<file path="src/rtl/multi_alarm_ctrl.sv">
// Multi-channel alarm controller: per-channel IDLE/ARMED/RINGING/SNOOZE FSMs compared against the 1 Hz time base.
// Optional macro ALARM_WEEKDAY_MASK_EN adds a per-channel day-of-week enable mask.
module multi_alarm_ctrl #(
    parameter int unsigned NUM_ALARMS = 4,
    parameter int unsigned RING_SEC   = 60,
    parameter int unsigned SNOOZE_MIN = 5,
    localparam int unsigned IDX_W     = (NUM_ALARMS > 1) ? $clog2(NUM_ALARMS) : 1
) (
    input  logic                  clk,
    input  logic                  rst_n,
    input  logic                  tick,
    input  logic [4:0]            cur_hour,
    input  logic [5:0]            cur_min,
    input  logic [5:0]            cur_sec,
`ifdef ALARM_WEEKDAY_MASK_EN
    input  logic [2:0]            cur_dow,
    input  logic [6:0]            wr_dow_mask,
`endif
    input  logic                  wr_en,
    input  logic [IDX_W-1:0]      wr_idx,
    input  logic [4:0]            wr_hour,
    input  logic [5:0]            wr_min,
    input  logic                  wr_arm,
    input  logic                  ack,
    input  logic                  snooze,
    output logic [NUM_ALARMS-1:0] ring,
    output logic                  alarm_any,
    output logic [IDX_W-1:0]      active_idx,
    output logic                  wr_err
);

    localparam int unsigned RING_W = 8;
    localparam int unsigned SNZ_W  = 11;
    localparam logic [RING_W-1:0] RING_LAST = RING_W'(RING_SEC - 1);
    localparam logic [SNZ_W-1:0]  SNZ_LOAD  = SNZ_W'(SNOOZE_MIN * 60 - 1);

    typedef enum logic [1:0] {
        ST_IDLE    = 2'd0,
        ST_ARMED   = 2'd1,
        ST_RINGING = 2'd2,
        ST_SNOOZE  = 2'd3
    } state_e;

    state_e            state_q    [NUM_ALARMS];
    state_e            state_d    [NUM_ALARMS];
    logic [4:0]        hour_q     [NUM_ALARMS];
    logic [4:0]        hour_d     [NUM_ALARMS];
    logic [5:0]        min_q      [NUM_ALARMS];
    logic [5:0]        min_d      [NUM_ALARMS];
    logic [RING_W-1:0] ring_cnt_q [NUM_ALARMS];
    logic [RING_W-1:0] ring_cnt_d [NUM_ALARMS];
    logic [SNZ_W-1:0]  snz_cnt_q  [NUM_ALARMS];
    logic [SNZ_W-1:0]  snz_cnt_d  [NUM_ALARMS];
`ifdef ALARM_WEEKDAY_MASK_EN
    logic [6:0]        dow_mask_q [NUM_ALARMS];
    logic [6:0]        dow_mask_d [NUM_ALARMS];
`endif

    logic [NUM_ALARMS-1:0] ring_q, ring_d;
    logic                  alarm_any_q, alarm_any_d;
    logic [IDX_W-1:0]      active_idx_q, active_idx_d;
    logic                  wr_err_q, wr_err_d;
    logic                  wr_bad, wr_ok, sel, match;

    // Next-state for every channel; a valid write to a channel overrides all other events.
    always_comb begin
        wr_bad = wr_en && ((wr_hour > 5'd23) || (wr_min > 6'd59) || (32'(wr_idx) >= NUM_ALARMS));
        wr_ok  = wr_en && !wr_bad;
        sel    = 1'b0;
        match  = 1'b0;
        for (int i = 0; i < NUM_ALARMS; i++) begin
            state_d[i]    = state_q[i];
            hour_d[i]     = hour_q[i];
            min_d[i]      = min_q[i];
            ring_cnt_d[i] = ring_cnt_q[i];
            snz_cnt_d[i]  = snz_cnt_q[i];
`ifdef ALARM_WEEKDAY_MASK_EN
            dow_mask_d[i] = dow_mask_q[i];
`endif
            sel   = (active_idx_q == IDX_W'(i));
            match = tick && (cur_sec == 6'd0) && (cur_hour == hour_q[i]) && (cur_min == min_q[i]);
`ifdef ALARM_WEEKDAY_MASK_EN
            match = match && (cur_dow <= 3'd6) && dow_mask_q[i][cur_dow];
`endif
            case (state_q[i])
                ST_ARMED: begin
                    if (match) begin
                        state_d[i]    = ST_RINGING;
                        ring_cnt_d[i] = '0;
                    end
                end
                ST_RINGING: begin
                    if (sel && ack) begin
                        state_d[i]    = ST_ARMED;
                        ring_cnt_d[i] = '0;
                    end else if (sel && snooze) begin
                        state_d[i]    = ST_SNOOZE;
                        ring_cnt_d[i] = '0;
                        snz_cnt_d[i]  = SNZ_LOAD;
                    end else if (tick) begin
                        if (ring_cnt_q[i] == RING_LAST) begin
                            state_d[i]    = ST_ARMED;
                            ring_cnt_d[i] = '0;
                        end else begin
                            ring_cnt_d[i] = ring_cnt_q[i] + RING_W'(1);
                        end
                    end
                end
                ST_SNOOZE: begin
                    if (tick) begin
                        if (snz_cnt_q[i] == '0) begin
                            state_d[i]    = ST_RINGING;
                            ring_cnt_d[i] = '0;
                        end else begin
                            snz_cnt_d[i] = snz_cnt_q[i] - SNZ_W'(1);
                        end
                    end
                end
                default: ;
            endcase
            if (wr_ok && (wr_idx == IDX_W'(i))) begin
                state_d[i]    = wr_arm ? ST_ARMED : ST_IDLE;
                hour_d[i]     = wr_hour;
                min_d[i]      = wr_min;
                ring_cnt_d[i] = '0;
                snz_cnt_d[i]  = '0;
`ifdef ALARM_WEEKDAY_MASK_EN
                dow_mask_d[i] = wr_dow_mask;
`endif
            end
            ring_d[i] = (state_d[i] == ST_RINGING);
        end
        // Lowest-index ringing channel wins: scan from the top so lower indices overwrite.
        active_idx_d = '0;
        for (int i = NUM_ALARMS - 1; i >= 0; i--) begin
            if (ring_d[i]) active_idx_d = IDX_W'(i);
        end
        alarm_any_d = |ring_d;
        wr_err_d    = wr_bad;
    end

    always_ff @(posedge clk) begin
        if (!rst_n) begin
            for (int i = 0; i < NUM_ALARMS; i++) begin
                state_q[i]    <= ST_IDLE;
                hour_q[i]     <= '0;
                min_q[i]      <= '0;
                ring_cnt_q[i] <= '0;
                snz_cnt_q[i]  <= '0;
`ifdef ALARM_WEEKDAY_MASK_EN
                dow_mask_q[i] <= '0;
`endif
            end
            ring_q       <= '0;
            alarm_any_q  <= 1'b0;
            active_idx_q <= '0;
            wr_err_q     <= 1'b0;
        end else begin
            for (int i = 0; i < NUM_ALARMS; i++) begin
                state_q[i]    <= state_d[i];
                hour_q[i]     <= hour_d[i];
                min_q[i]      <= min_d[i];
                ring_cnt_q[i] <= ring_cnt_d[i];
                snz_cnt_q[i]  <= snz_cnt_d[i];
`ifdef ALARM_WEEKDAY_MASK_EN
                dow_mask_q[i] <= dow_mask_d[i];
`endif
            end
            ring_q       <= ring_d;
            alarm_any_q  <= alarm_any_d;
            active_idx_q <= active_idx_d;
            wr_err_q     <= wr_err_d;
        end
    end

    assign ring       = ring_q;
    assign alarm_any  = alarm_any_q;
    assign active_idx = active_idx_q;
    assign wr_err     = wr_err_q;

endmodule

</file>
<file path="config.mk">
export PLATFORM = asap7
export DESIGN_NAME = multi_alarm_ctrl
export DESIGN_NICKNAME = d
export VERILOG_FILES = /design/src/rtl/multi_alarm_ctrl.sv
export SDC_FILE = /design/constraint.sdc
export NUM_CORES = 1
export LEC_CHECK = 0
export BUFFER_PORTS_ARGS = -buffer_cell BUFx3_ASAP7_75t_R
export CORE_ASPECT_RATIO = 0.5
export CORE_MARGIN = 2
export CORE_UTILIZATION = 40
export CORNER = TC
export DETAILED_ROUTE_END_ITERATION = 10
export GPL_TIMING_DRIVEN = 1
export REMOVE_ABC_BUFFERS = 1
export SYNTH_ARGS = -nofsm -noshare
export SYNTH_HDL_FRONTEND = slang
export SYNTH_SLANG_ARGS = --single-unit
</file>
<file path="constraint.sdc">
# times in ps, capacitances in fF
create_clock -name clk -period 410 [get_ports clk]
set_input_delay 123 -clock clk [delete_from_list [all_inputs] [get_ports clk]]
set_output_delay 123 -clock clk [all_outputs]
set_load 0.5 [all_outputs]
</file>
==> results of run 1 <==
==> state kept, by name, summed over array words and instances, names as in the netlist <==
register	cells
min_q	24
active_idx	2
wr_err	1
snz_cnt_q	44
ring_cnt_q	32
state_q	8
ring	4
hour_q	20
alarm_any	1
==> power groups by stage <==
stage                     combinational (W)  sequential, W  clock (W)
final                             0.0000877       0.000413   0.000595
after global routing              0.0000919       0.000413   0.000615
after CTS                         0.0000880       0.000413   0.000601
after detailed placement          0.0000875       0.000423          0
after global placement            0.0000873       0.000423          0
after floorplan                   0.0000559       0.000423          0
==> per-layer routing <==
metal  vias to the layer above  global-route usage  routed length (um)
M5                           2              0.0201                  82
M4                          60              0.0188                 149
M7                           -                   0                   0
M2                        4411               0.152                 986
M6                           0                   0                   0
M1                        3154                   -                   -
M3                         317               0.118                1050
==> layout by cell type (no fill, tap or decap), types with 2 or more instances in the layout <==
| cell type | n |
|---|---|
| AND2x2 | 38 |
| AND3x1 | 41 |
| AND4x1 | 21 |
| AND5x1 | 16 |
| AO21x1 | 39 |
| AO221x1 | 3 |
| AO22x1 | 3 |
| AO31x2 | 2 |
| AO32x1 | 5 |
| AOI211x1 | 4 |
| AOI21x1 | 26 |
| BUFx10 | 7 |
| BUFx16f | 16 |
| BUFx24 | 2 |
| BUFx3 | 83 |
| BUFx4f | 4 |
| BUFx6f | 5 |
| DFFHQNx1 | 136 |
| INVx1 | 77 |
| NAND2x1 | 74 |
| NOR2x1 | 24 |
| NOR3x1 | 4 |
| OA211x2 | 73 |
| OA21x2 | 33 |
| OAI21x1 | 15 |
| OR2x2 | 20 |
| OR3x1 | 45 |
| OR4x1 | 29 |
| OR5x1 | 10 |
| XNOR2x2 | 46 |
| XOR2x2 | 18 |
==> critical path: stages, from the launching register on <==
cell	delay, ps
DFFHQNx1	65
AND4x1	46
AND4x1	50
AND4x1	48
AOI21x1	17
AO21x1	63
OA21x2	37
OA211x2	30
==> through the flow <==
stage                     setup WS, ps  cell area [um2]
after floorplan                  -37.9              107
after global placement           -26.9              118
after detailed placement         -30.8              118
after CTS                         42.8              126
after global routing              30.1              126
final                             42.0              126
==> logic make-up (layout without fill, tap and decap cells) <==
kind of cell / Yosys count / in the layout / synth area share
DFF: 136 / 136 / 0.359
AOI/OAI and AO/OA: 207 / 207 / 0.211
xor gates and xnor gates: 64 / 64 / 0.0929
buffers and inverters: 121 / 197 / 0.0617
and+or+nand+nor: 325 / 325 / 0.275
==> worst max path at each step <==
stage	startpoint	depth (start not counted)	endpoint
6_report	snz_cnt_q[3][0]$_SDFFE_PP0P_	7	snz_cnt_q[3][8]$_SDFFE_PP0P_
3_3_place_gp	cur_sec[0]	8	ring_cnt_q[1][5]$_SDFFE_PP0P_
4_1_cts	snz_cnt_q[3][0]$_SDFFE_PP0P_	7	snz_cnt_q[3][8]$_SDFFE_PP0P_
2_1_floorplan	wr_min[5]	7	active_idx[1]$_SDFF_PP0_
3_5_place_dp	cur_sec[0]	8	ring_cnt_q[0][5]$_SDFFE_PP0P_
5_1_grt	snz_cnt_q[3][0]$_SDFFE_PP0P_	7	snz_cnt_q[3][8]$_SDFFE_PP0P_
==> Yosys cell counts <==
cell | n | area, um2
DFFHQNx1 | 136 | 39.7
INVx1 | 77 | 3.37
NAND2x1 | 74 | 6.47
OA211x2 | 73 | 8.51
XNOR2x2 | 46 | 7.38
OR3x1 | 45 | 3.94
AND3x1 | 41 | 3.59
AO21x1 | 39 | 3.41
AND2x2 | 38 | 3.32
BUFx2 | 38 | 2.77
OA21x2 | 33 | 3.37
OR4x1 | 29 | 2.96
AOI21x1 | 26 | 3.03
NOR2x1 | 24 | 2.10
AND4x1 | 21 | 2.14
OR2x2 | 20 | 1.75
XOR2x2 | 18 | 2.89
AND5x1 | 16 | 1.87
OAI21x1 | 15 | 1.75
OR5x1 | 10 | 1.17
AO32x1 | 5 | 0.583
AOI211x1 | 4 | 0.700
NOR3x1 | 4 | 0.642
AO221x1 | 3 | 0.437
AO22x1 | 3 | 0.394
BUFx3 | 3 | 0.262
AO31x2 | 2 | 0.467
BUFx6f | 2 | 0.292
AND3x2 | 1 | 0.102
AO211x2 | 1 | 0.233
AO21x2 | 1 | 0.102
AO22x2 | 1 | 0.146
INVx6 | 1 | 0.117
NAND2x2 | 1 | 0.146
NAND3x1 | 1 | 0.160
OA31x2 | 1 | 0.219
==> cell type report <==
| type | count | area, um2 | area share |
|---|---|---|---|
| Tap cell | 84 | 2.45 | 0.0195 |
| Inverter | 78 | 3.48 | 0.0277 |
| Clock buffer | 31 | 8.15 | 0.0648 |
| Timing Repair Buffer | 88 | 7.99 | 0.0636 |
| Sequential cell | 136 | 39.7 | 0.315 |
| Multi-Input combinational cell | 596 | 64.0 | 0.509 |
==> results.toml, run 1 <==
[timing]
hold_violations = 0
finalMaxSlewViolations = 0
tightest_slew_ps = 119
post-route-min-period_ps = 368
setup_tns_ps = 0
fmax_mhz = 2720
final-setup-viol-count = 0
slew_headroom = 0.627
min_period_over_period = 0.898
worst_clock_skew_ps = 6.46
rsz0062_at_grt = "no"
hold_slack_ps = 60.0

[run_status]
status = "complete, no violations"

[place]
port-buffer-count = 44
place_inst = 982
hpwl_mm = 1.65
gp_congestion = 0.551

[global_route]
grt_pass1_vias = 7188
grt_max_degree = 29
globalRouteOverflowTotal = 0
grt_usage = 0.0634
grt_first_pass_wirelength_mm = 3.59

[floorplan]
core_area_um2 = 266
fp-row-count = 42
die_w_um = 27.5
io_pins = 45
start_util = 0.416
die_y_um = 15.8
dieArea_um2 = 433

[finish]
fin_nets = 954
syn_to_final_growth_pct = 13.8
antenna_cells = 0
final_core_util = 0.473
drive_gt1_frac = 0.383
fillers = 1276
instances_no_fill = 1013

[setup_path]
rr_startpoint = "snz_cnt_q[3][0]$_SDFFE_PP0P_"
startpoint_type = "flop"
crit_arrival_ps = 437
criticalPathCategory = "flop to flop"
r2r_slack_ps = 42
r2r.worst_path.cells = 7
worst_ep_required_time_ps = 479
end_kind = "flop"
cp_max_fo = 12
reg2reg_to = "snz_cnt_q[3][8]$_SDFFE_PP0P_"

[hold_path]
hold_path.class = "flop to flop"
hold_end = "ring_cnt_q[0][7]$_SDFFE_PP0P_"
hold_depth = 1
holdCritStartpoint = "ring_cnt_q[0][7]$_SDFFE_PP0P_"

[logic_synthesis]
ys_types = 36
syn_inst = 853
syn_area_um2 = 110
ys_ff_latch = 136
seq_area_frac_synth = 0.359
syn-mean-instance-area_um2 = 0.129
yosys_warnings = 1

[routing]
viasPerCell = 7.84
wl_mm = 2.27
drtIter0Drc = 234
vias = 7944
drc = 0
antenna_left = 0
dr.pass1.iters = 4
wl_per_cell_um = 2.24

[pwr]
p_int_w = 0.000869
p_per_area_nw_per_um2 = 8710
power.total_w = 0.00110
pwr-share-seq = 0.377
p_sw_frac = 0.207
p_switching_w = 0.000227
irDropWorstVdd_mv = 4.05
leakage_nw = 126
p_clk_frac = 0.543
p_comb_frac = 0.080

[clocking]
ctsResizeCount = 0
path_clk_slew_ps = 12
clock_tree.buffer_depth = 2
clock-root-buffer = "BUFx8"
clk-insertion-delay-late_ps = 79
cts.sink_count = 136
cts_setup_buffers = 0
htreeDepth = 4
cts_made_buffers = 17
cts_hold_buf = 0
cts_tree = "done"

[run]
max_cap_violations = 0
(Power assumes the default switching activity.)
==> inputs of run 2 (changes only) <==
CORE_UTILIZATION = 62   (was 40)
PLACE_DENSITY = 0.83   (was unset)
SLEW_MARGIN = 40   (was unset)
clock period = 360 ps   (was 410 ps; I/O delays follow)
==> run 2 against run 1 <==
Against the previous run: worst hold slack lost 22 ps; final area up 0.52%; clock power shrank 24%; critical endpoint is now ring_cnt_q[0][5]$_SDFFE_PP0P_; largest cell class unchanged.
==> results.toml, run 2 (synthesis results as in run 1) <==
[run_status]
status = "complete, no violations"

[floorplan]
io_pins = 45
start_util = 0.640
core_area_um2 = 173
die_y_um = 13.4
fp-row-count = 34
die_w_um = 22.9
dieArea_um2 = 307

[setup_path]
r2r.worst_path.cells = 7
cp_slowest_cell = "DFFHQNx1"
crit_arrival_ps = 422
path_cells = "XNOR2x2 > OR4x1 > OR5x1 > AO22x2 > OR3x1 > XOR2x2 > AND2x2"
cp_max_fo = 11
criticalPathCategory = "flop to flop"
worst_ep_required_time_ps = 431
critPathMaxStageDelay_ps = 60
startpoint_type = "flop"
end_kind = "flop"

[finish]
reg.largest.list = "snz_cnt_q x44, ring_cnt_q x32, min_q x24"
drive_gt1_frac = 0.409
top_register = "snz_cnt_q"
final_cell_mix = "DFFHQNx1 (136), BUFx3 (118), INVx1 (77), NAND2x1 (74), OA211x2 (73)"
syn_to_final_growth_pct = 14.4
fin_nets = 992
antenna_cells = 0
largest_register_ffs = 44
layout_commonest_cell = "DFFHQNx1"

[clocking]
cts_hold_buf = 0
clock_tree.buffer_depth = 2
cts_setup_buffers = 0
clk-insertion-delay-late_ps = 86
path_clk_slew_ps = 18
clock-root-buffer = "BUFx4"
cts_made_buffers = 17
cts_tree = "done"
htreeDepth = 4
cts.sink_count = 136

[timing]
rsz0062_at_grt = "no"
fmax_mhz = 2850
finalMaxSlewViolations = 0
timing.final.ws_setup_ps = 8.92
min_period_over_period = 0.975
worst_clock_skew_ps = 6.55
setup_tns_ps = 0
post-route-min-period_ps = 351
final-setup-viol-count = 0
tightest_slew_ps = 84.9
hold_violations = 0
slew_headroom = 0.735

[global_route]
grt_first_pass_wirelength_mm = 3.59
grt_pass1_vias = 7645
grt_usage = 0.0876
globalRouteOverflowTotal = 0
grt_max_degree = 31

[run]
max_cap_violations = 0

[place]
dp_slack_ps = -67.2
gp_congestion = 0.581
port-buffer-count = 44
hpwl_mm = 1.64

[routing]
antenna_left = 0
drc = 0
drtIter0Drc = 223
vias = 8224
wl_mm = 2.22
dr.pass1.iters = 4
wl_per_cell_um = 2.14
viasPerCell = 7.94

[hold_path]
hold_path.class = "input port to flop"
hold_depth = 2

[pwr]
irDropWorstVdd_mv = 3.05
power.total_w = 0.00102
p_per_area_nw_per_um2 = 8100
leakage_nw = 128
-- run 2: changes by cell type in the layout (fill, tap and decap cells not counted), moves of 2 or more --
cell          change
BUFx16f          -16
BUFx24            -2
INVx5             +4
BUFx6f            +3
BUFx4f            -3
BUFx3            +35
BUFx10           +12
INVx3             +3
CKINVDCx5p33      +3
-- run 2: layout make-up --
type,instances,area [um2]
flip-flops and latches,136,39.7
multi-input cells,596,64.0
inverters,78,3.48
repair buffers,126,11.5
fillers,824,46.1
clock inverters,10,1.59
well taps,68,1.98
clock buffers,22,4.17
-- run 2: stage by stage --
step,cells,hold slack (ps),instance area (um2),util
after floorplan,810,57.1,107,-
after global placement,1004,58.9,121,0.699
after detailed placement,1004,59.8,121,0.699
after CTS,1036,37.0,126,0.732
after global routing,1036,32.7,126,0.733
final,1036,37.8,126,0.733
-- run 2: worst max-delay path, delay by kind of cell (launching register included) --
kind | cells | cell delay, ps
compound gates | 1 | 43
xor+xnor | 2 | 75
simple gates | 4 | 153
flops | 1 | 60
-- run 2: metal layers --
layer | vias to the layer above | global-route usage | wire [um]
M1 | 3231 | - | -
M2 | 4486 | 0.202 | 875
M3 | 442 | 0.177 | 1070
M4 | 65 | 0.0253 | 211
M5 | 0 | 0.0207 | 62
M6 | 0 | 0 | 0
M7 | - | 0 | 0
-- run 2: timing repair --
action | CTS | global route
endpoints found under the setup margin | 0 | 2
hold endpoints to repair | 0 | 0
resized for setup | 0 | 1
-- run 2: where the power goes --
part	switching (W)	total (W)	internal, W
sequential	0.00000718	0.000467	0.000459
clock	0.000201	0.000453	0.000252
combinational	0.0000469	0.000105	0.0000578
-- run 2: path summary, 6_finish.rpt --
check / from / end / slack, ps
max: min_q[0][3]$_SDFFE_PN0P_ / ring_cnt_q[0][5]$_SDFFE_PP0P_ / 9
min: wr_en / wr_err$_SDFF_PN0_ / 38
max reg2reg: min_q[0][3]$_SDFFE_PN0P_ / ring_cnt_q[0][5]$_SDFFE_PP0P_ / 9
min reg2reg: ring_cnt_q[0][7]$_SDFFE_PP0P_ / ring_cnt_q[0][7]$_SDFFE_PP0P_ / 60
==> inputs of run 3 (changes only) <==
PLACE_DENSITY = unset   (was 0.83)
PLACE_DENSITY_LB_ADDON = 0.08   (was unset)
==> run 3 against run 2 <==
Against the previous run: cell count down 0.39%; global-route usage down 0.097 points; routed wire length down 1.1%; worst hold slack better by 0.85 ps; via count up 0.11%; sequential share of layout area up 0.17 points; fmax up 1.3%; combinational power about the same; first-iteration DRC count down 7.2%; non-clock buffer count down 3.
==> results.toml, run 3 (synthesis results as in run 1) <==
[finish]
reg.largest.list = "snz_cnt_q x44, ring_cnt_q x32, min_q x24"
ff_latch_area_um2 = 39.7
largest_register_ffs = 44
multi_input_area_um2 = 64.0
top_register = "snz_cnt_q"
final_cell_mix = "DFFHQNx1 (136), BUFx3 (119), INVx1 (77), NAND2x1 (74), OA211x2 (73)"
drive_gt1_frac = 0.406
antenna_cells = 0
fin_nets = 989
instances_no_fill = 1032
syn_to_final_growth_pct = 13.8
layout_commonest_cell = "DFFHQNx1"
fillers = 911
final_core_util = 0.729
final_area_um2 = 126

[pwr]
leakage_nw = 127
irDropWorstVdd_mv = 3.06
power.total_w = 0.00106
p_per_area_nw_per_um2 = 8420

[place]
gp_congestion = 0.593
hpwl_mm = 1.64
place_inst = 1001
place_area_um2 = 120
port-buffer-count = 44

[routing]
antenna_left = 0
drtIter0Drc = 207
wl_per_cell_um = 2.13
viasPerCell = 7.98
dr.pass1.iters = 4
vias = 8233
drc = 0
wl_mm = 2.20

[global_route]
grt_util_m4 = 0.0242
m3_usage = 0.164
grt_first_pass_wirelength_mm = 3.54
grt_usage = 0.0866
grtUsagem2 = 0.211
grt_max_degree = 26
globalRouteOverflowTotal = 0
top_usage_layer = "M2"
grt_pass1_vias = 7360

[floorplan]
fp-row-count = 34
die_y_um = 13.4
dieArea_um2 = 307
start_util = 0.640
core_area_um2 = 173
die_w_um = 22.9
io_pins = 45

[setup_path]
worst_ep_required_time_ps = 431
r2r_slack_ps = 13
startpoint_type = "flop"
cp-startpoint = "hour_q[0][3]$_SDFFE_PN0P_"
crit_arrival_ps = 418
path_cells = "XNOR2x2 > OR4x1 > OR5x1 > AO22x2 > OR3x1 > XOR2x2 > AND2x2"
cp_slowest_cell = "DFFHQNx1"
critPathBufInv = 0
rr_startpoint = "hour_q[0][3]$_SDFFE_PN0P_"
critPathMaxStageDelay_ps = 59
critPathTopFamily = "simple AND/OR/NAND/NOR gates"
r2r.worst_path.cells = 7
criticalPathCategory = "flop to flop"
reg2reg_to = "ring_cnt_q[0][5]$_SDFFE_PP0P_"
cp_max_fo = 10
end_kind = "flop"

[timing]
post-route-min-period_ps = 347
slew_headroom = 0.723
worst_clock_skew_ps = 6.24
hold_violations = 0
rsz0062_at_grt = "no"
min_period_over_period = 0.963
final-setup-viol-count = 0
finalMaxSlewViolations = 0
tightest_slew_ps = 88.6
setup_tns_ps = 0
fmax_mhz = 2890

[clocking]
cts_hold_buf = 0
clock-root-buffer = "BUFx4"
htreeDepth = 4
ctsResizeCount = 0
path_clk_slew_ps = 16
clk-insertion-delay-late_ps = 85
cts_setup_buffers = 0
cts_made_buffers = 17
clock_tree.buffer_depth = 2
cts.sink_count = 136
cts_tree = "done"

[hold_path]
hold_end = "wr_err$_SDFF_PN0_"
holdCritStartpoint = "wr_en"
hold_depth = 2
hold_path.class = "input port to flop"

[run_status]
status = "complete, no violations"

[run]
max_cap_violations = 0
[run 3: changes by cell type in the layout (fill, tap and decap cells not counted)]
cell,previous run,this run
BUFx6f,8,4
CKINVDCx5p33,3,0
BUFx24,0,2
BUFx4f,1,3
AO21x1,38,39
AO21x2,2,1
BUFx10,19,18
BUFx2,1,0
BUFx3,118,119
INVx3,3,4
INVx5,4,3
[run 3: power breakdown]
group          internal [W]  leakage (nW)  switching (W)
combinational     0.0000572          89.4      0.0000465
sequential         0.000460          29.9     0.00000708
clock              0.000297          8.18       0.000191
total              0.000814           127       0.000245
[run 3: per-stage QoR]
stage	setup slack, ps	hold WS [ps]
finish	13.4	38.6
global route	3.17	33.5
CTS	16.3	36.9
detailed placement	-64.1	60.0
global placement	-61.4	59.0
floorplan	-72.9	57.1
[run 3: worst max-delay path by stage]
stage                                         end  slack [ps]  depth (start not counted)
floorplan                active_idx[1]$_SDFF_PP0_         -73                          7
global route        ring_cnt_q[3][6]$_SDFFE_PP0P_           3                          7
detailed placement  ring_cnt_q[0][5]$_SDFFE_PP0P_         -64                          8
finish              ring_cnt_q[0][5]$_SDFFE_PP0P_          13                          7
global placement    ring_cnt_q[0][5]$_SDFFE_PP0P_         -61                          8
CTS                 ring_cnt_q[3][6]$_SDFFE_PP0P_          16                          7
[run 3: worst register-to-register path: stages, from the launching register on]
cell and delay [ps]:
DFFHQNx1 59, XNOR2x2 40, OR4x1 44, OR5x1 53
AO22x2 41, OR3x1 41, XOR2x2 35, AND2x2 19
[run 3: layer usage]
layer,vias to the layer above,routed length [um]
M7,-,0
M2,4437,911
M6,0,0
M4,70,217
M5,0,56
M3,502,1010
M1,3224,-
[run 3: final cells by class]
type | instances | share of cell area
repair buffers | 123 | 0.0875
clock buffers | 24 | 0.0398
inverters | 78 | 0.0277
well taps | 68 | 0.0158
clock inverters | 7 | 0.00476
multi-input cells | 596 | 0.509
flip-flops and latches | 136 | 0.316
